==> src/rtl/pipeline_pkg.sv <==
// ---------------------------------------------------------------------------
// pipeline_pkg
// Definitions shared by the decode/execute pipeline stages.
//   ctrl_t       : 13-bit control bundle from the decoder's control unit.
//                  The first field listed is the MSB.
//   CTRL_NOP     : all-zero control word. No write enable is set in it, so it
//                  is safe to present while no instruction is valid.
//   ALU_*        : aluControl operation codes.
//   buf_state_e  : occupancy of the decode/execute buffer, written as
//                  {mainValid, skidValid}.
// ---------------------------------------------------------------------------
package pipeline_pkg;

    typedef struct packed {
        logic       useScalarAlu;
        logic       isScalarOutput;
        logic       isScalarReg1;
        logic       isScalarReg2;
        logic       resultSelectorWB;
        logic       writeEnableScalarWB;
        logic       writeEnableVectorWB;
        logic       writeToMemoryEnableM;
        logic       useInmediate;
        logic [2:0] aluControl;
        logic       outFlagM;
    } ctrl_t;

    localparam ctrl_t CTRL_NOP = '0;

    localparam logic [2:0] ALU_ADD  = 3'b000;
    localparam logic [2:0] ALU_SUB  = 3'b001;
    localparam logic [2:0] ALU_AND  = 3'b010;
    localparam logic [2:0] ALU_OR   = 3'b011;
    localparam logic [2:0] ALU_XOR  = 3'b100;
    localparam logic [2:0] ALU_SHL  = 3'b101;
    localparam logic [2:0] ALU_PASS = 3'b110;
    localparam logic [2:0] ALU_IMM  = 3'b111;

    // The encoding is the pair of entry valid bits. The pattern 2'b01
    // (skid entry valid while the main entry is empty) is illegal.
    typedef enum logic [1:0] {
        BUF_EMPTY = 2'b00,
        BUF_ONE   = 2'b10,
        BUF_FULL  = 2'b11
    } buf_state_e;

endpackage

==> src/rtl/pipe_entry.sv <==
// ---------------------------------------------------------------------------
// pipe_entry
// One storage slot of the buffer: a payload register with a load enable,
// and a valid flag with separate set and clear controls.
// Ports:
//   clk      : clock, rising edge
//   nReset   : asynchronous active-low reset. Clears the payload and valid.
//   load_i   : capture data_i at the next edge
//   data_i   : payload to capture
//   set_i    : set the valid flag
//   clr_i    : clear the valid flag. Has priority over set_i.
//   data_o   : stored payload
//   valid_o  : valid flag
// ---------------------------------------------------------------------------
module pipe_entry #(
    parameter int WIDTH = 8
) (
    input  logic             clk,
    input  logic             nReset,
    input  logic             load_i,
    input  logic [WIDTH-1:0] data_i,
    input  logic             set_i,
    input  logic             clr_i,
    output logic [WIDTH-1:0] data_o,
    output logic             valid_o
);

    logic [WIDTH-1:0] data_q;
    logic             valid_q;

    // The payload is written only on load. Outside of a load it holds its
    // value, so the data outputs keep their last value during bubbles.
    always_ff @(posedge clk or negedge nReset) begin
        if (!nReset) begin
            data_q <= '0;
        end else if (load_i) begin
            data_q <= data_i;
        end
    end

    // Clear has priority so that a flush always wins.
    always_ff @(posedge clk or negedge nReset) begin
        if (!nReset) begin
            valid_q <= 1'b0;
        end else if (clr_i) begin
            valid_q <= 1'b0;
        end else if (set_i) begin
            valid_q <= 1'b1;
        end
    end

    assign data_o  = data_q;
    assign valid_o = valid_q;

endmodule

==> src/rtl/decode_execute_buffer.sv <==
// ---------------------------------------------------------------------------
// decode_execute_buffer
// Elastic stage between decode and execute. It holds two entries: the main
// entry drives the execute side, and the skid entry catches the one
// instruction that may arrive while execute stalls. Because of the skid
// entry, readyD can be a plain register.
// Ports:
//   clk, nReset                 : clock; asynchronous active-low reset
//   validD / readyD             : decode-side handshake (readyD is registered)
//   ctrlD, scalarAD, scalarBD,
//   vectorAD, vectorBD, immD,
//   destD                       : decode-side payload
//   flush                       : drop every buffered entry at the next edge
//   validE / readyE             : execute-side handshake
//   ctrlE ... destE             : execute-side payload. ctrlE is forced to
//                                 NOP while validE is low.
//   stallCount                  : saturating count of cycles with
//                                 validE && !readyE
// ---------------------------------------------------------------------------
module decode_execute_buffer
    import pipeline_pkg::*;
#(
    parameter int DATA_WIDTH     = 16,
    parameter int LANES          = 4,
    parameter int REG_ADDR_WIDTH = 4,
    parameter int IMM_WIDTH      = 16,
    parameter int CNT_WIDTH      = 16
) (
    input  logic                        clk,
    input  logic                        nReset,
    input  logic                        validD,
    output logic                        readyD,
    input  ctrl_t                       ctrlD,
    input  logic [DATA_WIDTH-1:0]       scalarAD,
    input  logic [DATA_WIDTH-1:0]       scalarBD,
    input  logic [LANES*DATA_WIDTH-1:0] vectorAD,
    input  logic [LANES*DATA_WIDTH-1:0] vectorBD,
    input  logic [IMM_WIDTH-1:0]        immD,
    input  logic [REG_ADDR_WIDTH-1:0]   destD,
    input  logic                        flush,
    output logic                        validE,
    input  logic                        readyE,
    output ctrl_t                       ctrlE,
    output logic [DATA_WIDTH-1:0]       scalarAE,
    output logic [DATA_WIDTH-1:0]       scalarBE,
    output logic [LANES*DATA_WIDTH-1:0] vectorAE,
    output logic [LANES*DATA_WIDTH-1:0] vectorBE,
    output logic [IMM_WIDTH-1:0]        immE,
    output logic [REG_ADDR_WIDTH-1:0]   destE,
    output logic [CNT_WIDTH-1:0]        stallCount
);

    typedef struct packed {
        ctrl_t                       ctrl;
        logic [DATA_WIDTH-1:0]       scalarA;
        logic [DATA_WIDTH-1:0]       scalarB;
        logic [LANES*DATA_WIDTH-1:0] vectorA;
        logic [LANES*DATA_WIDTH-1:0] vectorB;
        logic [IMM_WIDTH-1:0]        imm;
        logic [REG_ADDR_WIDTH-1:0]   dest;
    } payload_t;

    localparam int PW = $bits(payload_t);

    payload_t   inPayload;
    payload_t   mainPayload;
    payload_t   skidPayload;
    payload_t   mainLoadData;
    logic       mainValid;
    logic       skidValid;
    logic       mainLoad;
    logic       mainFromSkid;
    logic       mainSet;
    logic       mainClr;
    logic       skidLoad;
    logic       skidSet;
    logic       skidClr;
    logic       inFire;
    logic       outFire;
    buf_state_e state;
    buf_state_e stateNext;
    logic       ready_q;
    logic       ready_d;
    logic [CNT_WIDTH-1:0] stall_q;
    logic [CNT_WIDTH-1:0] stall_d;

    assign inPayload = '{ctrl: ctrlD, scalarA: scalarAD, scalarB: scalarBD,
                         vectorA: vectorAD, vectorB: vectorBD, imm: immD,
                         dest: destD};

    assign mainLoadData = mainFromSkid ? skidPayload : inPayload;

    pipe_entry #(.WIDTH(PW)) u_main (
        .clk     (clk),
        .nReset  (nReset),
        .load_i  (mainLoad),
        .data_i  (mainLoadData),
        .set_i   (mainSet),
        .clr_i   (mainClr),
        .data_o  (mainPayload),
        .valid_o (mainValid)
    );

    pipe_entry #(.WIDTH(PW)) u_skid (
        .clk     (clk),
        .nReset  (nReset),
        .load_i  (skidLoad),
        .data_i  (inPayload),
        .set_i   (skidSet),
        .clr_i   (skidClr),
        .data_o  (skidPayload),
        .valid_o (skidValid)
    );

    // The entry valid flags are the state register, so the state is decoded
    // from them and is never stored twice.
    assign state   = buf_state_e'({mainValid, skidValid});
    assign inFire  = validD && ready_q;
    assign outFire = mainValid && readyE;

    // Next-state and entry controls. Flush overrides everything, and the
    // instruction offered in the same cycle is dropped.
    always_comb begin
        stateNext    = state;
        mainLoad     = 1'b0;
        mainFromSkid = 1'b0;
        mainSet      = 1'b0;
        mainClr      = 1'b0;
        skidLoad     = 1'b0;
        skidSet      = 1'b0;
        skidClr      = 1'b0;
        if (flush) begin
            mainClr   = 1'b1;
            skidClr   = 1'b1;
            stateNext = BUF_EMPTY;
        end else begin
            case (state)
                BUF_EMPTY: begin
                    if (inFire) begin
                        mainLoad  = 1'b1;
                        mainSet   = 1'b1;
                        stateNext = BUF_ONE;
                    end
                end
                BUF_ONE: begin
                    if (inFire && outFire) begin
                        mainLoad = 1'b1;
                    end else if (inFire) begin
                        skidLoad  = 1'b1;
                        skidSet   = 1'b1;
                        stateNext = BUF_FULL;
                    end else if (outFire) begin
                        mainClr   = 1'b1;
                        stateNext = BUF_EMPTY;
                    end
                end
                BUF_FULL: begin
                    if (outFire) begin
                        mainLoad     = 1'b1;
                        mainFromSkid = 1'b1;
                        skidClr      = 1'b1;
                        stateNext    = BUF_ONE;
                    end
                end
                default: begin
                    mainClr   = 1'b1;
                    skidClr   = 1'b1;
                    stateNext = BUF_EMPTY;
                end
            endcase
        end
    end

    // readyD is registered. Its value is the inverse of the next skid
    // valid bit, so it drops in the cycle after the skid entry fills.
    assign ready_d = (stateNext != BUF_FULL);

    always_ff @(posedge clk or negedge nReset) begin
        if (!nReset) begin
            ready_q <= 1'b1;
        end else begin
            ready_q <= ready_d;
        end
    end

    // The stall counter saturates at all-ones. Only reset clears it.
    always_comb begin
        stall_d = stall_q;
        if (mainValid && !readyE && (stall_q != '1)) begin
            stall_d = stall_q + CNT_WIDTH'(1);
        end
    end

    always_ff @(posedge clk or negedge nReset) begin
        if (!nReset) begin
            stall_q <= '0;
        end else begin
            stall_q <= stall_d;
        end
    end

    assign readyD     = ready_q;
    assign validE     = mainValid;
    assign ctrlE      = mainValid ? mainPayload.ctrl : CTRL_NOP;
    assign scalarAE   = mainPayload.scalarA;
    assign scalarBE   = mainPayload.scalarB;
    assign vectorAE   = mainPayload.vectorA;
    assign vectorBE   = mainPayload.vectorB;
    assign immE       = mainPayload.imm;
    assign destE      = mainPayload.dest;
    assign stallCount = stall_q;

endmodule

==> config.mk <==
export PLATFORM = ihp-sg13g2
export DESIGN_NAME = decode_execute_buffer
export DESIGN_NICKNAME = d
export VERILOG_FILES = /design/src/rtl/pipeline_pkg.sv /design/src/rtl/pipe_entry.sv /design/src/rtl/decode_execute_buffer.sv
export SDC_FILE = /design/constraint.sdc
export NUM_CORES = 1
export LEC_CHECK = 0
export ABC_AREA = 1
export BUFFER_PORTS_ARGS = -buffer_cell sg13g2_buf_2
export CORE_MARGIN = 17
export CORE_UTILIZATION = 55
export CTS_CLUSTER_SIZE = 7
export DETAILED_ROUTE_END_ITERATION = 12
export HOLD_SLACK_MARGIN = 0.02
export PLACE_DENSITY_LB_ADDON = 0.05
export RECOVER_POWER = 50
export SLEW_MARGIN = 0
export SYNTH_ARGS = -nofsm -noshare
export SYNTH_HDL_FRONTEND = slang
export SYNTH_SLANG_ARGS = --single-unit
==> constraint.sdc <==
create_clock -name clk -period 2 [get_ports clk]
set_input_delay 0.3 -clock clk [delete_from_list [all_inputs] [get_ports clk]]
set_output_delay 0.3 -clock clk [all_outputs]
set_load 0.02 [all_outputs]
Yosys cells after proc, flatten, opt, wreduce, memory -nomap -nowiden
Index checks and enable logic that the tools add are counted.

word-level totals
  logic and storage cells = 53
  output and inout bits = 211
  register bits = 405
  input bits = 198

cells by class
  multiplexer cells = 31
  add/subtract/negate cells = 1
  equal/unequal tests = 4
  reductions and logical operators = 11

operator list
  kind                                            count
  two-way mux 193 bit                             1
  two-way mux 1 bit                               19
  adder 16 x 1 -> 16 bit (second input constant)  1
  != test 16 bit (second input constant)          1
  two-way mux 13 bit                              1
  two-way mux 2 bit                               6
  case mux 2 bit (3 select lines)                 1
  logical AND 1 bit                               5
  equality test 2 bit (second input constant)     2
  case mux 1 bit (2 select lines)                 2
  nonzero test 2 bit                              2
  OR reduction 2 bit                              2
  case mux 1 bit (3 select lines)                 1
  zero test 2 bit                                 1
  != test 2 bit (second input constant)           1
  zero test 1 bit                                 1

Longest topological paths before layout
Gate-level depths: netlist of run 1.

  depth after elaboration = 7
  gate-level depth with buffers = 12
  gate-level depth less buffers = 11

By module
From an unflattened synthesis of run 1, not the netlist that was laid out.

second synthesis, totals
  cell total of the unflattened synthesis = 2,008
  area, all modules = 37,304.1 um^2

modules (own cells, without submodules)
  module                 instances  cells an instance  seq. area each (um^2)  area an instance (um^2)
  pipe_entry             2          819                9,503.8                15,779.8
  decode_execute_buffer  1          370                832.8                  5,744.4

Worst setup path after synthesis of run 1
Ideal clock, no wire load.

  path type = reg2reg
  start point = register stall_q[0], in the netlist stallCount[0]
  end point = register stall_q[5], in the netlist stallCount[5]
  buffers on the path = 2
  clock period less this slack = 1,677 ps
  slack = 323 ps
  required time = 1,881 ps
  library setup time = 119 ps
  data arrival time = 1,558 ps
  cell stages (with the launch flop) = 13
  cells stage by stage = dfrbpq_1 -> nand2_2 -> nor3_2 -> nand4_1 -> nor3_2 -> nand3_1 -> nor3_2 -> nand3_1 -> buf_4 -> nand2_2 -> buf_8 -> nand2_2 -> nand2_2

on the way
  word-level cells in the longest chain between the ends = 2
  elaborated cells on any way between the ends = 3
  those cells by class = add/sub: 1; eq/ne: 1; reduce/logical: 1

RTL lines
  what                                                                            RTL line                      text
  from (decl)                                                                     decode_execute_buffer.sv:84   logic [CNT_WIDTH-1:0] stall_q;
  from (signal assigned)                                                          decode_execute_buffer.sv:198  stall_q <= stall_d;
  parallel branches: the longest is 2 deep, another holds adder 16 x 1 -> 16 bit  n/a

Several ways; the timed one is not identified.
A chain may end at the register's enable or synchronous reset.

Worst setup path in the final report of run 1
  start point = register stall_q[0], in the netlist stallCount[0]
  end point = register stall_q[9], in the netlist stallCount[9]

Same word-level chain as after synthesis.

==> flow_summary_export.csv, run 1 <==
group,metric,value,unit
die,floorplan.core_area,0.0609,sq mm
grt,overflow,0,
power,internal_power,0.0194,W
cells_and_area,finish.utilization,67.3,%
run_status,violations,"max-fanout violations",
setup_path,r2r_cells,11,
sta,drv_fanout,1,
die,taps,0,
place,port-buffer-count,408,
drt,routed_wl,68.9,mm
setup_path,reg2reg_to,"stallCount[9]",
cts,root_buffer,"buf_8",
drt,num_vias,15100,
cts,clk_pin_slew,0.02,ns
power,p_total,0.0240,W
drt,remaining_drc_errors,0,
die,num_rows,65,
die,die-area,0.0795,sq mm
grt,antenna_found_initial,0,
grt,grt_pass1_wl,106,mm
synth,synth_area_leaders,"dfrbpq_1, a21oi_1, nor2_1",
cts,postCtsSetupRepairBufs,0,
sta,tns,0,ns
place,place_congestion,0.566,
cells_and_area,fin_nets,2878,
setup_path,cp-endpoint,"stallCount[9]",
cells_and_area,drive_above_1_share,16.2,%
sta,setup_viol_count_final,0,
sta,rsz0062_at_grt,"false",
synth,synth_nets,2404,
power,p_per_area,586,mW/mm^2
setup_path,start_kind,"flip-flop",
power,netSwitchingPower,0.00458,W
worst_hold_path,worstHoldPathType,"in -> reg",
grt,grt_pass1_vias,15700,
drt,post_drt_wl_per_cell,25.7,um
setup_path,worst-endpoint-arrival,2.10,ns
sta,slew_viol_final,0,
cts,cts_tree,"done",
power,leakagePower,1520,nW
synth,synth_cell_types,19,
cts,cts_resized,0,
power,combPwrFrac,10.4,%
power,seq_power_share,54.5,%
sta,hold_viol,0,
grt,grt_start_max_net_pins,17,
power,p_clk_share,35.1,%
setup_path,worstPathMaxFanout,8,
cts,htree_levels,4,
drt,drt-pass1-iter-count,4,
synth,synth_seq_area_share,58.7,%
run_status,outcome,"finished with violations",
synth,syn-cell-area,0.0338,sq mm
cts,ctsHoldBuffers,0,
power,ir_drop,7130,uV
cells_and_area,syn_to_final_growth,21.2,%
die,die_w,282,um
sta,clock_skew,0.00583,ns
setup_path,crit_required,2.28,ns
power,switching_share,19.1,%
die,pin_count,409,
die,die_y,282,um
place,place_hpwl,54.8,mm
sta,slew_headroom,88.1,%
setup_path,r2r_setup_slack,0.18,ns
cells_and_area,fillers,3021,
cts,cts_buffer_depth,3,
synth,yosys.area.top_type,"dfrbpq_1",
drt,dr.first_iter.drc_count,735,
synth,synth_cells,2206,
cts,cts-buffers-inserted,75,
sta,fin_crit,1.82,ns
cells_and_area,diodes,0,
synth,yosysWarnings,1,
sta,post-route-period-util,91.2,%
sta,tightestPinTransition,0.299,ns
synth,ys_seq_elements,405,
place,preCtsSetupSlack,0.145,ns
drt,via_per_inst,5.64,
die,start_util,55.6,%
setup_path,r2r-start,"stallCount[0]",
sta,timing.final.ws_setup,0.175,ns
setup_path,startpoint,"stallCount[0]",
grt,grt_use_total,11.2,%
setup_path,end_kind,"flip-flop",
setup_path,criticalPathCategory,"reg -> reg",
sta,holdWs,0.0924,ns
cts,cts_sinks,405,
flow_run,cap_violations,0,
sta,fmax,0.548,GHz
cts,clock_latency,0.40,ns
synth,syn_area_per_cell,15.3,sq um
drt,drt.antenna.violating_nets,0,
synth,synth_top_area_share,58.7,%
## synthesized netlist by cell type, drive strengths merged
cell and n:
a21oi 584, and2 1, xnor2 3, nor3 4, o21ai 5, nand4 2
nor2b 6, xor2 4, nand2 51, nor2 588, inv 222, buf 315
dfrbpq 405, nand3 16
## power by group through the flow
stage	sequential (W)	combinational, W	clock, W
2_1_floorplan	0.0130	0.00165	0
3_3_place_gp	0.0131	0.00254	0
3_5_place_dp	0.0131	0.00260	0
4_1_cts	0.0131	0.00262	0.00850
5_1_grt	0.0132	0.00280	0.00880
6_report	0.0131	0.00250	0.00843
## worst min-delay path by stage
stage	from	end	slack [ns]	cells past startpoint
2_1_floorplan	u_skid.data_o[0]	u_skid.data_o[0]	0.27	2
3_3_place_gp	u_skid.data_o[187]	u_skid.data_o[187]	0.28	2
3_5_place_dp	u_skid.data_o[172]	u_skid.data_o[172]	0.28	2
4_1_cts	vectorBD[9]	u_skid.data_o[29]	0.03	3
5_1_grt	vectorBD[54]	u_skid.data_o[74]	0.04	3
6_report	vectorAD[50]	u_skid.data_o[134]	0.09	3
## metrics by stage
| stage | cells | instance area [sq um] |
|---|---|---|
| global placement | 2601 | 37600 |
| CTS | 2683 | 41200 |
| floorplan | 2206 | 33800 |
| detailed placement | 2601 | 37600 |
| global route | 2685 | 41000 |
| finish | 2685 | 41000 |
## critical path: stages (launching register included)
cell	delay (ns)
dfrbpq_1	0.23
nand2_2	0.10
nor3_2	0.14
nand4_1	0.18
nor3_2	0.16
nand3_1	0.18
nor3_2	0.13
nand3_1	0.14
buf_1	0.16
buf_1	0.16
nand3_1	0.08
nand2_2	0.05
## logic make-up after synthesis
logic type | synth area share [%]
AO/OA/AOI/OAI | 15.8
XOR/XNOR | 0.300
buffers and inverters | 10.4
flip-flops | 58.7
AND/OR/NAND/NOR | 14.8
## routing by layer
metal	routed length, um	vias up	track usage, %
Metal4	1650	0	0.178
Metal1	-	8119	-
Metal5	0	-	0
Metal3	31700	196	18.5
Metal2	35600	6830	26.8
## sequential cells by signal, indices dropped and copies added (netlist names)
| signal | cells |
|---|---|
| u_skid.valid_o | 1 |
| readyD | 1 |
| u_skid.data_o | 193 |
| u_main.valid_o | 1 |
| stallCount | 16 |
| u_main.data_o | 193 |
## layout by cell type (no fill, tap or decap)
| cell | n |
|---|---|
| buf_8 | 4 |
| nand2_2 | 22 |
| nand4_1 | 2 |
| o21ai_1 | 5 |
| inv_2 | 1 |
| buf_16 | 80 |
| buf_1 | 384 |
| nor3_2 | 3 |
| dfrbpq_1 | 405 |
| nor2_1 | 588 |
| nand3_1 | 16 |
| nor3_1 | 1 |
| xor2_1 | 4 |
| and2_1 | 1 |
| inv_1 | 222 |
| xnor2_1 | 3 |
| buf_4 | 2 |
| nor2b_1 | 6 |
| nand2_1 | 29 |
| buf_2 | 323 |
| a21oi_1 | 584 |
## area by class of cell
cell class | instances | area, sq um | area share, %
Multi-Input combinational cell | 1264 | 10500 | 25.5
Clock buffer | 81 | 3650 | 8.91
Sequential cell | 405 | 19800 | 48.4
Clock inverter | 1 | 5.44 | 0.0133
Inverter | 222 | 1210 | 2.95
Timing Repair Buffer | 712 | 5820 | 14.2
Power figures use the tool's default switching activity.
==> run 2: changes to the inputs <==
- CELL_PAD_IN_SITES_DETAIL_PLACEMENT: unset -> 0
- CELL_PAD_IN_SITES_GLOBAL_PLACEMENT: unset -> 1
- CORE_MARGIN: 17 -> unset
- CORE_UTILIZATION: 55 -> 43
==> run 2 against run 1 <==
  * The flow still finishes with violations (max-fanout violations)
  * Maximum frequency grew 2.5%
  * Die area grew 25%
  * Register-to-register slack gained 0.04 ns
  * Total power shrank 0.17%
  * Setup slack gained 0.044 ns
  * Cell area shrank 0.26%
  * First-iteration DRC count shrank 21%
  * Clock power grew 0.5%
  * Hold slack gained 0.081 ns
  * Combinational power shrank 3%
  * Sequential share of layout area grew 0.12 points
  * Highest routed layer unchanged
==> flow_summary_export.csv, run 2 (same netlist as run 1, synthesis figures left out) <==
group,metric,value,unit
run_status,outcome,"finished with violations",
run_status,violations,"max-fanout violations",
setup_path,crit_path_top_delay_cell,"dfrbpq_1",
power,leakagePower,2510,nW
sta,holdWs,0.174,ns
cts,cts_sinks,405,
drt,num_vias,14900,
grt,grt_use_total,9.26,%
cells_and_area,fin_nets,2881,
cts,postCtsSetupRepairBufs,0,
worst_hold_path,worstHoldPathType,"in -> reg",
cts,cts_resized,0,
cells_and_area,final_common_cell,"nor2_1",
setup_path,path_cells,"nand2_2 -> nor3_2 -> nand4_1 -> nor3_2 -> nand3_1 -> nor3_2 -> nand3_1 -> buf_1 -> buf_1 -> nand3_1 -> nand2_2",
die,pin_count,409,
die,num_rows,73,
sta,post-route-period-util,89.0,%
setup_path,criticalPathCategory,"reg -> reg",
die,start_util,43.8,%
grt,grt_start_max_net_pins,17,
cts,root_buffer,"buf_16",
sta,hold_viol,0,
place,place_congestion,0.545,
cts,htree_levels,4,
cts,clock_latency,0.31,ns
grt,antenna_found_initial,0,
power,ir_drop,8150,uV
cts,cts_buffer_depth,3,
die,die_y,315,um
cts,clk_pin_slew,0.02,ns
setup_path,worstPathMaxFanout,8,
sta,fin_crit,1.78,ns
cells_and_area,syn_to_final_growth,20.9,%
place,place_hpwl,57.6,mm
sta,tns,0,ns
die,die-area,0.0995,sq mm
cts,cts_tree,"done",
setup_path,start_kind,"flip-flop",
drt,routed_wl,71.2,mm
cts,ctsHoldBuffers,0,
cells_and_area,drive_above_1_share,12.5,%
sta,rsz0062_at_grt,"false",
sta,clock_skew,0.00400,ns
sta,slew_viol_final,0,
sta,fmax,0.562,GHz
flow_run,cap_violations,0,
die,floorplan.core_area,0.0772,sq mm
sta,setup_viol_count_final,0,
drt,via_per_inst,5.55,
die,taps,0,
cells_and_area,diodes,0,
grt,overflow,0,
setup_path,crit_required,2.20,ns
place,port-buffer-count,408,
sta,drv_fanout,1,
drt,drt.antenna.violating_nets,0,
cells_and_area,mostFrequentLayoutCells,"nor2_1, a21oi_1, buf_1",
setup_path,end_kind,"flip-flop",
setup_path,cp_slowest_stage_delay,0.23,ns
sta,tightestPinTransition,0.290,ns
grt,grt_pass1_wl,108,mm
drt,remaining_drc_errors,0,
drt,post_drt_wl_per_cell,26.5,um
drt,drt-pass1-iter-count,4,
drt,dr.first_iter.drc_count,583,
setup_path,worst-endpoint-arrival,1.98,ns
die,die_w,315,um
cts,cts-buffers-inserted,75,
power,p_per_area,586,mW/mm^2
grt,grt_pass1_vias,15800,
sta,slew_headroom,88.4,%
[run 2: power breakdown]
| group | switching [W] | internal [W] | total [W] |
|---|---|---|---|
| registers | 0.000402 | 0.0127 | 0.0131 |
| clock network | 0.00260 | 0.00587 | 0.00847 |
| logic | 0.00156 | 0.000868 | 0.00243 |
| total | 0.00456 | 0.0194 | 0.0240 |
[run 2: metal layers]
layer	track usage [%]	wire, um
Metal5	0	0
Metal2	21.9	37400
Metal4	0.0557	647
Metal3	15.6	33100
[run 2: worst max-delay path: cells and delay by family, from the launching register on]
kind	cells	cell delay, ns
buffers and inverters	2	0.32
flip-flops	1	0.23
AND/OR/NAND/NOR	9	1.10
[run 2: final timing paths]
kind | slack, ns | from | cells after the start | endpoint
setup / recovery | 0.22 | stallCount[0] | 11 | stallCount[6]
max in group asynchronous | 0.58 | nReset | 6 | u_main.data_o[132]
hold / removal | 0.17 | ctrlD[12] | 3 | u_skid.data_o[192]
hold reg to reg | 0.29 | u_skid.data_o[83] | 2 | u_skid.data_o[83]
min in group asynchronous | 0.50 | nReset | 2 | u_skid.data_o[25]
setup reg to reg | 0.22 | stallCount[0] | 11 | stallCount[6]
[run 2: area by class of cell]
| cell class | instances | area [sq um] |
|---|---|---|
| Fill cell | 4473 | 36300 |
| Sequential cell | 405 | 19800 |
| Multi-Input combinational cell | 1264 | 10500 |
| Timing Repair Buffer | 715 | 5690 |
| Clock buffer | 81 | 3670 |
| Inverter | 222 | 1210 |
| Clock inverter | 1 | 5.44 |
[run 2: stage by stage]
step                      cells  power, W  utilization, %  setup slack (ns)  area [sq um]
after global placement     2605    0.0157            48.7             0.300         37600
after CTS                  2688    0.0243            53.5             0.242         41300
after detailed placement   2606    0.0158            48.7             0.240         37600
final                      2688    0.0240            52.9             0.220         40900
after global routing       2688    0.0248            52.9            0.0600         40900
after floorplan            2206    0.0147               -             0.323         33800
